--- config.mk ---
export PLATFORM = asap7
export DESIGN_NAME = wash_cycle_sequencer
export DESIGN_NICKNAME = d
export VERILOG_FILES = /design/src/rtl/wash_cycle_sequencer.sv
export SDC_FILE = /design/constraint.sdc
export NUM_CORES = 1
export LEC_CHECK = 0
export BUFFER_PORTS_ARGS = -buffer_cell BUFx4_ASAP7_75t_R
export CORE_AREA = 1 1 10.1 10.3
export CORNER = TC
export DETAILED_ROUTE_END_ITERATION = 12
export DIE_AREA = 0 0 11.1 11.3
export PLACE_DENSITY = 0.85
export SLEW_MARGIN = 20
export SYNTH_ARGS = -nofsm -noshare
export SYNTH_HDL_FRONTEND = slang
export SYNTH_SLANG_ARGS = --single-unit
export TNS_END_PERCENT = 100
--- constraint.sdc ---
# times in ps, capacitances in fF
create_clock -name clk -period 510 [get_ports clk]
set_input_delay 76.5 -clock clk [delete_from_list [all_inputs] [get_ports clk]]
set_output_delay 76.5 -clock clk [all_outputs]
set_load 2 [all_outputs]
--- src/rtl/wash_cycle_sequencer.sv ---
// Washer program sequencer: fill -> wash -> drain -> N x (fill -> rinse -> drain) -> spin,
// with pause, door interlock and fill/drain timeout faults.
module wash_cycle_sequencer #(
    parameter int TICK_DIV      = 1000,
    parameter int RINSE_TICKS   = 15,
    parameter int FILL_TIMEOUT  = 100,
    parameter int DRAIN_TIMEOUT = 80
) (
    input  logic       clk,
    input  logic       rst,
    input  logic       start,
    input  logic       pause,
    input  logic       fault_ack,
    input  logic       door_close,
    input  logic [1:0] prog_sel,
    input  logic       water_full,
    input  logic       water_empty,
    output logic       fill_valve,
    output logic       motor_on,
    output logic       drain_valve,
    output logic       door_lock,
    output logic       done,
    output logic       fault,
    output logic [2:0] phase,
    output logic [1:0] rinse_cnt
);

    localparam int PW = $clog2(TICK_DIV);
    localparam int TW = 16;
    localparam logic [PW-1:0] PRESC_LAST = PW'(TICK_DIV - 1);
    localparam logic [TW-1:0] FILL_LAST  = TW'(FILL_TIMEOUT - 1);
    localparam logic [TW-1:0] DRAIN_LAST = TW'(DRAIN_TIMEOUT - 1);
    localparam logic [TW-1:0] RINSE_LEN  = TW'(RINSE_TICKS);

    typedef enum logic [2:0] {
        S_IDLE    = 3'd0,
        S_FILL    = 3'd1,
        S_AGITATE = 3'd2,
        S_DRAIN   = 3'd3,
        S_SPIN    = 3'd4,
        S_DONE    = 3'd5,
        S_PAUSED  = 3'd6,
        S_FAULT   = 3'd7
    } state_t;

    state_t          r_state;
    state_t          w_state_next;
    state_t          r_ret;
    logic [1:0]      r_prog;
    logic [1:0]      r_rinse;
    logic [PW-1:0]   r_presc;
    logic [TW-1:0]   r_tcnt;

    logic [TW-1:0]   w_wash_len;
    logic [TW-1:0]   w_spin_len;
    logic [1:0]      w_num_rinse;
    logic [TW-1:0]   w_agi_len;
    logic            w_tick;
    logic            w_fill_to;
    logic            w_drain_to;
    logic            w_agi_end;
    logic            w_spin_end;
    logic            w_entry;
    logic            w_active;

    logic            w_fill, w_motor, w_drain, w_lock, w_done, w_fault;

    // Per-program durations selected from the latched program
    always_comb begin
        w_wash_len  = 16'd60;
        w_spin_len  = 16'd30;
        w_num_rinse = 2'd3;
        case (r_prog)
            2'd0: begin w_wash_len = 16'd20; w_spin_len = 16'd10; w_num_rinse = 2'd1; end
            2'd1: begin w_wash_len = 16'd40; w_spin_len = 16'd20; w_num_rinse = 2'd2; end
            default: ;
        endcase
    end

    assign w_tick     = (r_presc == PRESC_LAST);
    assign w_agi_len  = (r_rinse == 2'd0) ? w_wash_len : RINSE_LEN;
    assign w_fill_to  = w_tick && (r_tcnt == FILL_LAST);
    assign w_drain_to = w_tick && (r_tcnt == DRAIN_LAST);
    assign w_agi_end  = w_tick && (r_tcnt == w_agi_len - 16'd1);
    assign w_spin_end = w_tick && (r_tcnt == w_spin_len - 16'd1);
    assign w_active   = (r_state == S_FILL) || (r_state == S_AGITATE) ||
                        (r_state == S_DRAIN) || (r_state == S_SPIN);
    // Moving into or out of PAUSED is not a state entry: counts are kept
    assign w_entry    = (w_state_next != r_state) && (r_state != S_PAUSED) &&
                        (w_state_next != S_PAUSED);

    // Next-state logic; door fault > timeout > completion > pause
    always_comb begin
        w_state_next = r_state;
        case (r_state)
            S_IDLE:    if (start && door_close && (prog_sel != 2'd3)) w_state_next = S_FILL;
            S_FILL: begin
                if (!door_close)     w_state_next = S_FAULT;
                else if (w_fill_to)  w_state_next = S_FAULT;
                else if (water_full) w_state_next = S_AGITATE;
                else if (pause)      w_state_next = S_PAUSED;
            end
            S_AGITATE: begin
                if (!door_close)     w_state_next = S_FAULT;
                else if (w_agi_end)  w_state_next = S_DRAIN;
                else if (pause)      w_state_next = S_PAUSED;
            end
            S_DRAIN: begin
                if (!door_close)      w_state_next = S_FAULT;
                else if (w_drain_to)  w_state_next = S_FAULT;
                else if (water_empty) w_state_next = (r_rinse < w_num_rinse) ? S_FILL : S_SPIN;
                else if (pause)       w_state_next = S_PAUSED;
            end
            S_SPIN: begin
                if (!door_close)     w_state_next = S_FAULT;
                else if (w_spin_end) w_state_next = S_DONE;
                else if (pause)      w_state_next = S_PAUSED;
            end
            S_DONE:    w_state_next = S_IDLE;
            S_PAUSED: begin
                if (!door_close)     w_state_next = S_FAULT;
                else if (!pause)     w_state_next = r_ret;
            end
            S_FAULT:   if (fault_ack) w_state_next = S_IDLE;
            default:   w_state_next = S_IDLE;
        endcase
    end

    // State register plus program latch, return state and rinse count
    always_ff @(posedge clk or posedge rst) begin
        if (rst) begin
            r_state <= S_IDLE;
            r_ret   <= S_IDLE;
            r_prog  <= '0;
            r_rinse <= '0;
        end else begin
            r_state <= w_state_next;
            if (w_state_next == S_PAUSED && r_state != S_PAUSED)
                r_ret <= r_state;
            if (r_state == S_IDLE && w_state_next == S_FILL) begin
                r_prog  <= prog_sel;
                r_rinse <= '0;
            end else if (r_state == S_DRAIN && w_state_next == S_FILL) begin
                r_rinse <= r_rinse + 2'd1;
            end
        end
    end

    // Prescaler and tick counter: cleared on entry, advance only while a phase is active
    always_ff @(posedge clk or posedge rst) begin
        if (rst) begin
            r_presc <= '0;
            r_tcnt  <= '0;
        end else if (w_entry) begin
            r_presc <= '0;
            r_tcnt  <= '0;
        end else if (w_active) begin
            if (w_tick) begin
                r_presc <= '0;
                r_tcnt  <= r_tcnt + 16'd1;
            end else begin
                r_presc <= r_presc + 1'b1;
            end
        end
    end

    // Output decode of the next state so outputs register alongside the state
    always_comb begin
        w_fill  = (w_state_next == S_FILL);
        w_motor = (w_state_next == S_AGITATE) || (w_state_next == S_SPIN);
        w_drain = (w_state_next == S_DRAIN) || (w_state_next == S_SPIN);
        w_lock  = (w_state_next != S_IDLE) && (w_state_next != S_DONE);
        w_done  = (w_state_next == S_DONE);
        w_fault = (w_state_next == S_FAULT);
    end

    // Output registers
    always_ff @(posedge clk or posedge rst) begin
        if (rst) begin
            fill_valve  <= 1'b0;
            motor_on    <= 1'b0;
            drain_valve <= 1'b0;
            door_lock   <= 1'b0;
            done        <= 1'b0;
            fault       <= 1'b0;
        end else begin
            fill_valve  <= w_fill;
            motor_on    <= w_motor;
            drain_valve <= w_drain;
            door_lock   <= w_lock;
            done        <= w_done;
            fault       <= w_fault;
        end
    end

    assign phase     = r_state;
    assign rinse_cnt = r_rinse;

endmodule

==> results.json, run 1 <==
{
  "status": "complete, no violations",
  "clock_skew_ps": 7.041,
  "clock_sinks": 42,
  "clkPwrFrac_pct": 11.3,
  "io_pins": 21,
  "die-height_um": 11.30,
  "core_area_um2": 83.28,
  "final.setup.tns_ps": 0,
  "yosysSeqAreaShare_pct": 36.39,
  "relSlewSlack_pct": 61.45,
  "ys.flop_type": "DFFASRHQNx1",
  "via_per_inst": 6.770,
  "synth.distinct_cells": 43,
  "drive_gt1_share_pct": 31.66,
  "port_buffers": 20,
  "postCtsHoldBufs": 0,
  "drtIter0Drc": 82,
  "timing.hold.ws_ps": 47.62,
  "yosys_warnings": 1,
  "cp_max_fo": 13,
  "fmax_mhz": 2096,
  "drtPass1Iterations": 3,
  "area_delta_synth_final_pct": 14.03,
  "worst_path_max_delay_cell": "DFFASRHQNx1",
  "postSynthCellCount": 314,
  "gr-total-overflow": 0,
  "finalCritPeriodShare_pct": 93.56,
  "start_kind": "register",
  "num_vias": 3026,
  "diodes": 0,
  "leakage_uw": 0.03694,
  "cts_setup_buffers": 0,
  "place_ws_ps": 23.73,
  "maxCapViolCount": 0,
  "crit_type": "reg2reg",
  "synthTopCellsByArea": "DFFASRHQNx1, OR3x1, XNOR2x2, AND3x1, INVx1",
  "gp_congestion": 0.5571,
  "cts_made_buffers": 5,
  "htree_num_levels": 2,
  "root_buffer": "BUFx2",
  "syn_area_per_cell_um2": 0.1393,
  "grt_use_total_pct": 7.591,
  "netlist_area_um2": 43.76,
  "cts_tree": "built",
  "swShare_pct": 47.95,
  "required_ps": 547,
  "cts_resized": 0,
  "power-per-cell-area_nw_per_um2": 10200,
  "layout.nets": 388,
  "setup_ws_ps": 32.84,
  "clk_latency_ps": 56,
  "wl_um": 775,
  "period_needed_ps": 477.2,
  "die_x_um": 11.10,
  "grt_pass1_wl_um": 1244,
  "yosys.area.top_type": "DFFASRHQNx1",
  "rows": 34,
  "p_sw_uw": 243.9,
  "postRouteAntennaNets": 0,
  "initial_core_util_pct": 52.54,
  "grt_max_degree": 43,
  "synth_common_cells": "DFFASRHQNx1, INVx1, OR3x1",
  "finalHoldViolCount": 0,
  "hpwl_um": 580,
  "clk_pin_slew_ps": 40,
  "crit_path_end_kind": "register",
  "pwr-share-seq_pct": 22.2,
  "wl_per_cell_um": 1.734,
  "internal_power_uw": 264.7,
  "drc_errors": 0,
  "drv_slew": 0,
  "yosys.area.top_type_share_pct": 36.39,
  "synth-seq-cells": 42,
  "setup_violations": 0,
  "hold_path.class": "in2reg",
  "crit_chain": "OR3x2, OR4x2, OR3x1, OA31x2, AOI21x1, NOR3x2, INVx4, AO33x2, AO31x2, AND3x4",
  "peakVddDrop_uv": 4309,
  "yosysMostFrequentCell": "DFFASRHQNx1",
  "cts_max_path_buffers": 2,
  "die_area_um2": 125.4,
  "worst_pin_slew_ps": 123.4,
  "arrival_ps": 514,
  "grt_pass1_vias": 2741,
  "rsz0062_at_grt": "no",
  "slowest_delay_ps": 81,
  "async_reset_ff_share_pct": 100.0,
  "p_comb_share_pct": 66.5
}
[layer usage]
layer / up-vias / wire (um) / global-route usage, %
M1: 1174 / - / -
M2: 1665 / 275 / 17.12
M3: 169 / 419 / 16.41
M4: 18 / 68 / 1.840
M5: 0 / 11 / 1.365
M6: 0 / 0 / 0
M7: - / 0 / 0
[registers in the layout, summed over array words and instances (netlist names)]
register and flops:
done 1, door_lock 1, drain_valve 1, fault 1, fill_valve 1, motor_on 1, phase 3, r_presc 10
r_prog 2, r_ret 3, r_tcnt 16, rinse_cnt 2
[cell usage in the layout (no fill, tap or decap), types with 4 or more instances in the layout]
cell type and count:
AND2x2 15, AND3x1 19, OR5x1 4, OR2x2 9
BUFx4 20, OR3x1 27, NOR2x1 11, INVx1 36
DFFASRHQNx1 42, TIEHIx1 42, XNOR2x2 12, BUFx2 6
AND3x4 6, OA21x2 8, NAND2x1 17, OAI21x1 11
OA211x2 8, OR4x1 9, XOR2x2 4, BUFx3 8
AOI21x1 5, AND2x4 7, AND4x1 6, AO21x1 17
[final cells by class]
class / count / area (um2)
Fill cell: 434 / 33.39
Multi-Input combinational cell: 219 / 24.73
Sequential cell: 42 / 15.92
Timing Repair Buffer: 28 / 2.741
Tap cell: 68 / 1.983
Inverter: 40 / 1.866
Tie cell: 42 / 1.837
Clock buffer: 8 / 0.8165
[power by group through the flow]
stage	Sequential (uW)	Combinational (uW)	Clock [uW]
final	113	339	57.4
after CTS	113	324	58.2
after global routing	114	354	61.0
after global placement	115	319	0
after detailed placement	115	323	0
after floorplan	111	317	0
[worst paths after layout]
kind | from | endpoint | slack (ps) | depth (start not counted)
setup / recovery | r_presc[0] | r_tcnt[5] | 33 | 10
hold / removal | prog_sel[0] | r_prog[0] | 48 | 2
setup reg to reg | r_presc[0] | r_tcnt[5] | 33 | 10
hold reg to reg | r_ret[1] | r_ret[1] | 57 | 1
max in group asynchronous | rst | r_prog[1] | 409 | 3
min in group asynchronous | rst | r_presc[9] | 63 | 3
[worst max-delay path: cells and delay by family (launching register included)]
kind | cells | cell delay [ps]
flops | 1 | 81
compound gates | 4 | 141
simple gates | 5 | 211
buf+inv | 1 | 15
[stage by stage]
step | utilization [%] | std cells | area (um2) | power [uW]
after global placement | 58.65 | 438 | 48.84 | 434.1
after floorplan | - | 355 | 45.55 | 427.4
final | 59.91 | 447 | 49.89 | 508.7
after detailed placement | 58.65 | 438 | 48.84 | 438.4
after CTS | 59.63 | 446 | 49.66 | 494.7
after global routing | 59.91 | 447 | 49.89 | 529.2
[cells by family after synthesis]
group / count (synthesis) / share of synthesized area (%)
other: 1 / 0.09997
buffers and inverters: 53 / 7.531
DFF: 42 / 36.39
and+or+nand+nor: 138 / 32.39
xor gates and xnor gates: 16 / 5.865
AOI/OAI and AO/OA: 64 / 17.73
(Power assumes the default switching activity.)
==> run 2: changes to the inputs <==
BUFFER_PORTS_ARGS = -buffer_cell BUFx3_ASAP7_75t_R   (was -buffer_cell BUFx4_ASAP7_75t_R)
==> run 2 against run 1 <==
Net effect: count of clock-buffer cells in the layout is 2 lower; maximum frequency down 4.0%; hold slack worse by 11 ps; worst setup slack got worse by 20 ps; routed wire length is 5.7% lower; sequential power hardly changed; largest power group unchanged.
==> results.json, run 2 (synthesized netlist as in run 1, its figures left out) <==
{
  "status": "complete, no violations",
  "cts_resized": 0,
  "fmax_mhz": 2013,
  "gp_congestion": 0.5580,
  "drt-m2-wl_um": 264,
  "die_area_um2": 125.4,
  "start_kind": "register",
  "setup_violations": 0,
  "postCtsHoldBufs": 0,
  "cts_made_buffers": 5,
  "peakVddDrop_uv": 4205,
  "power-per-cell-area_nw_per_um2": 9779,
  "worst_pin_slew_ps": 132.5,
  "postRouteAntennaNets": 0,
  "num_vias": 3004,
  "r2r_slack_ps": 13,
  "rows": 34,
  "core_area_um2": 83.28,
  "clock_skew_ps": 6.354,
  "period_needed_ps": 496.8,
  "area_delta_synth_final_pct": 12.33,
  "finalHoldViolCount": 0,
  "grt_max_degree": 43,
  "arrival_ps": 534,
  "io_pins": 21,
  "clk_latency_ps": 56,
  "crit_path_end_kind": "register",
  "hold_path.class": "in2reg",
  "drv_slew": 0,
  "reg_top3": "r_tcnt x16, r_presc x10",
  "grt_use_total_pct": 7.355,
  "via_per_inst": 6.735,
  "relSlewSlack_pct": 58.60,
  "wl_m4_um": 62,
  "grt_pass1_wl_um": 1223,
  "crit_end": "r_tcnt[7]",
  "final.setup.tns_ps": 0,
  "wl_per_cell_um": 1.639,
  "ff2ff_path_depth": 10,
  "die_x_um": 11.10,
  "hpwl_um": 572.1,
  "root_buffer": "BUFx2",
  "required_ps": 547,
  "finalCritPeriodShare_pct": 97.42,
  "cts_tree": "built",
  "leakage_uw": 0.03606,
  "top_register": "r_tcnt",
  "htree_num_levels": 2,
  "crit_type": "reg2reg",
  "worst_path_max_delay_cell": "DFFASRHQNx1",
  "instances_no_fill": 446,
  "initial_core_util_pct": 52.54,
  "cp_max_fo": 26,
  "drive_gt1_share_pct": 31.48,
  "critPathLaunch": "r_presc[0]",
  "r2r-start": "r_presc[0]",
  "slowest_delay_ps": 81,
  "wl_um": 731,
  "drtPass1Iterations": 4,
  "rsz0062_at_grt": "no",
  "die-height_um": 11.30,
  "gr-total-overflow": 0,
  "clk_pin_slew_ps": 41,
  "placed_cells": 438,
  "diodes": 0,
  "timing.rr.end": "r_tcnt[7]",
  "grt_pass1_vias": 2766,
  "clock_sinks": 42,
  "cts_setup_buffers": 0,
  "largest_reg_flops": 16,
  "cts_max_path_buffers": 2,
  "final_cell_mix": "DFFASRHQNx1, TIEHIx1, INVx1, BUFx3, OR3x1",
  "drtIter0Drc": 57,
  "layout.nets": 387,
  "maxCapViolCount": 0,
  "port_buffers": 20,
  "crit_chain": "OR3x2, OR4x2, OR3x1, OA31x2, AOI21x1, NOR3x2, INVx4, AO33x2, AO31x2, AND3x4",
  "wl_m3_um": 389,
  "drc_errors": 0
}
[run 2: worst min-delay path by stage]
stage                startpoint   endpoint  depth (start not counted)  slack, ps
global placement       r_ret[1]   r_ret[1]                          1         60
global route        prog_sel[1]  r_prog[1]                          2         33
finish              prog_sel[1]  r_prog[1]                          2         37
floorplan              r_ret[1]   r_ret[1]                          1         55
CTS                 prog_sel[1]  r_prog[1]                          2         35
detailed placement     r_ret[2]   r_ret[2]                          1         61
[run 2: routing by layer]
metal / GRT usage [%] / up-vias / share of wire, %
M1: - / 1169 / -
M2: 16.07 / 1661 / 36
M3: 16.31 / 155 / 53
M4: 1.744 / 19 / 8.5
M5: 1.399 / 0 / 2.1
M6: 0 / 0 / 0
M7: 0 / - / 0
[run 2: cell type report]
type | count | area (um2)
fill | 416 | 34.13
multi-input combinational | 218 | 24.49
tie | 42 | 1.837
tap | 68 | 1.983
clock buffer | 6 | 0.4374
sequential | 42 | 15.92
inverter | 40 | 1.866
clock inverter | 2 | 0.1604
timing repair buffer | 28 | 2.449
[run 2: per-stage QoR]
step           total power (uW)  worst slack (ps)  hold WS [ps]  cell area, um2  util, %
6_report                  480.6             13.17         36.88           49.15    59.02
2_1_floorplan             427.4             72.88         55.20           45.55        -
4_1_cts                   480.8             17.01         35.35           49.15    59.02
3_3_place_gp              432.0             30.33         59.60           48.55    58.30
3_5_place_dp              435.8             24.90         60.72           48.55    58.30
5_1_grt                   500.5            0.2355         32.83           49.15    59.02
[run 2: where the power goes]
part | switching (uW) | leakage [uW] | internal (uW)
clock network | 32.5 | 0.000588 | 13.7
registers | 16.9 | 0.00637 | 95.4
logic | 186 | 0.0291 | 136
total | 236 | 0.0361 | 245
[run 2: worst max-delay path: cells and delay by family (launching register included)]
kind / cells / cell delay (ps)
compound gates: 4 / 153
simple gates: 5 / 217
buf+inv: 1 / 15
flops: 1 / 81
==> run 3: changes to the inputs <==
CELL_PAD_IN_SITES_DETAIL_PLACEMENT = 1   (was unset)
CELL_PAD_IN_SITES_GLOBAL_PLACEMENT = 2   (was unset)
CORE_AREA = 1 1 11.4 11.6   (was 1 1 10.1 10.3)
DIE_AREA = 0 0 12.4 12.6   (was 0 0 11.1 11.3)
PLACE_DENSITY = 0.92   (was 0.85)
==> run 3 against run 2 <==
Net effect: register-to-register slack better by 25 ps; worst setup slack better by 25 ps; sequential cell count did not move; first-iteration DRC count decreased by 3.5%; hold slack got worse by 3.4 ps; critical path depth is 1 higher; utilization shrank 12 points; final cell count increased by 1.8%; sequential power about the same; maximum frequency increased by 5.2%; cell area is 0.74% higher.
==> results.json, run 3 (synthesized netlist as in run 1, its figures left out) <==
{
  "grt_use_total_pct": 6.636,
  "place_area_um2": 48.90,
  "postRouteAntennaNets": 0,
  "slowest_delay_ps": 82,
  "rows": 38,
  "die_x_um": 12.40,
  "grt_pass1_wl_um": 1375,
  "fill_cells": 704,
  "clock_skew_ps": 7.576,
  "drc_errors": 0,
  "core_area_um2": 106.4,
  "port_buffers": 20,
  "via_per_inst": 6.610,
  "clk_pin_slew_ps": 46,
  "root_buffer": "BUFx2",
  "crit_path_end_kind": "register",
  "required_ps": 551,
  "hold_path.class": "in2reg",
  "largest_reg_flops": 16,
  "cp_top_family": "simple AND/OR/NAND/NOR gates",
  "postCtsHoldBufs": 0,
  "drtPass1Iterations": 3,
  "clk_latency_ps": 59,
  "cts_resized": 0,
  "finalHoldViolCount": 0,
  "arrival_ps": 514,
  "wl_m3_um": 421,
  "cts_tree": "built",
  "htree_num_levels": 2,
  "fmax_mhz": 2118,
  "die-height_um": 12.60,
  "wl_m4_um": 43,
  "final_cell_mix": "DFFASRHQNx1, TIEHIx1, INVx1, OR3x1, BUFx3",
  "wl_um": 826,
  "setup_ws_ps": 37.93,
  "place_ws_ps": 47.54,
  "setup_violations": 0,
  "status": "complete, no violations",
  "start_kind": "register",
  "period_needed_ps": 472.1,
  "hpwl_um": 643.8,
  "layout.nets": 387,
  "cp_max_fo": 9,
  "crit_chain": "OR3x2, OR4x2, OR3x1, OA31x2, AOI21x1, NOR3x2, INVx4, AO33x2, AO31x2, BUFx6f, AND3x1",
  "worst_pin_slew_ps": 138.5,
  "crit_type": "reg2reg",
  "grt_max_degree": 43,
  "drtIter0Drc": 55,
  "cts_max_path_buffers": 2,
  "final.setup.tns_ps": 0,
  "grt_pass1_vias": 2911,
  "drv_slew": 0,
  "maxCapViolCount": 0,
  "power-per-cell-area_nw_per_um2": 10190,
  "wl_per_cell_um": 1.819,
  "finalCritPeriodShare_pct": 92.56,
  "gr-total-overflow": 0,
  "area_delta_synth_final_pct": 13.16,
  "drive_gt1_share_pct": 31.48,
  "die_area_um2": 156.2,
  "io_pins": 21,
  "leakage_uw": 0.03621,
  "rsz0062_at_grt": "no",
  "reg_top3": "r_tcnt x16, r_presc x10",
  "peakVddDrop_uv": 4934,
  "top_register": "r_tcnt",
  "gp_congestion": 0.5459,
  "cts_made_buffers": 5,
  "initial_core_util_pct": 41.13,
  "drt-m2-wl_um": 334,
  "cts_setup_buffers": 0,
  "crit_buf_inv": 2,
  "relSlewSlack_pct": 56.70,
  "worst_path_max_delay_cell": "DFFASRHQNx1",
  "fin_area_um2": 49.51,
  "clock_sinks": 42,
  "diodes": 0,
  "num_vias": 3001
}
==> run 3: cell count changes in the layout (fill, tap and decap cells not counted), sizes merged <==
cell  before  now
INV       42   43
BUF       34   33
==> run 3: final cells by class <==
type                       count  area, um2  area share, %
sequential                    42      15.92          32.16
multi-input combinational    218      24.49          49.47
clock inverter                 3     0.2479         0.5006
tie                           42      1.837          3.710
clock buffer                   5     0.3645         0.7362
tap                           76      2.216          4.476
inverter                      40      1.866          3.769
timing repair buffer          28      2.566          5.183
==> run 3: worst register-to-register path, stage by stage, from the launching register on <==
cell	delay (ps)
DFFASRHQNx1	82
OR3x2	50
OR4x2	56
OR3x1	33
OA31x2	33
AOI21x1	22
NOR3x2	34
INVx4	16
AO33x2	31
AO31x2	41
BUFx6f	31
AND3x1	27
==> run 3: power breakdown <==
part | internal, uW | leakage [uW] | total (uW) | switching, uW
sequential | 95.4 | 0.00637 | 114 | 18.7
combinational | 152 | 0.0292 | 342 | 190
clock | 13.0 | 0.000622 | 48.2 | 35.2
==> run 3: metal layers <==
metal	vias up	share of wire [%]	global-route usage, %
M7	-	0	0
M6	0	0	0
M5	0	3.3	1.888
M4	28	5.2	1.528
M3	107	51	13.74
M2	1695	40	15.17
M1	1171	-	-
==> run 3: worst paths after layout <==
check / from / endpoint / slack [ps] / cells past startpoint
max: r_presc[0] / r_tcnt[2] / 38 / 11
min: prog_sel[1] / r_prog[1] / 33 / 2
max reg2reg: r_presc[0] / r_tcnt[2] / 38 / 11
min reg2reg: r_ret[1] / r_ret[1] / 58 / 1
max in group asynchronous: rst / r_tcnt[1] / 419 / 3
min in group asynchronous: rst / phase[2] / 48 / 3
==> run 3: metrics by stage <==
stage	cells	hold WS, ps	power [uW]	utilization [%]
after floorplan	355	55.20	427.4	-
after CTS	454	31.21	508.9	46.55
after global routing	454	27.94	529.0	46.55
after global placement	446	60.12	456.7	45.97
after detailed placement	446	61.26	461.6	45.97
final	454	33.47	504.4	46.55
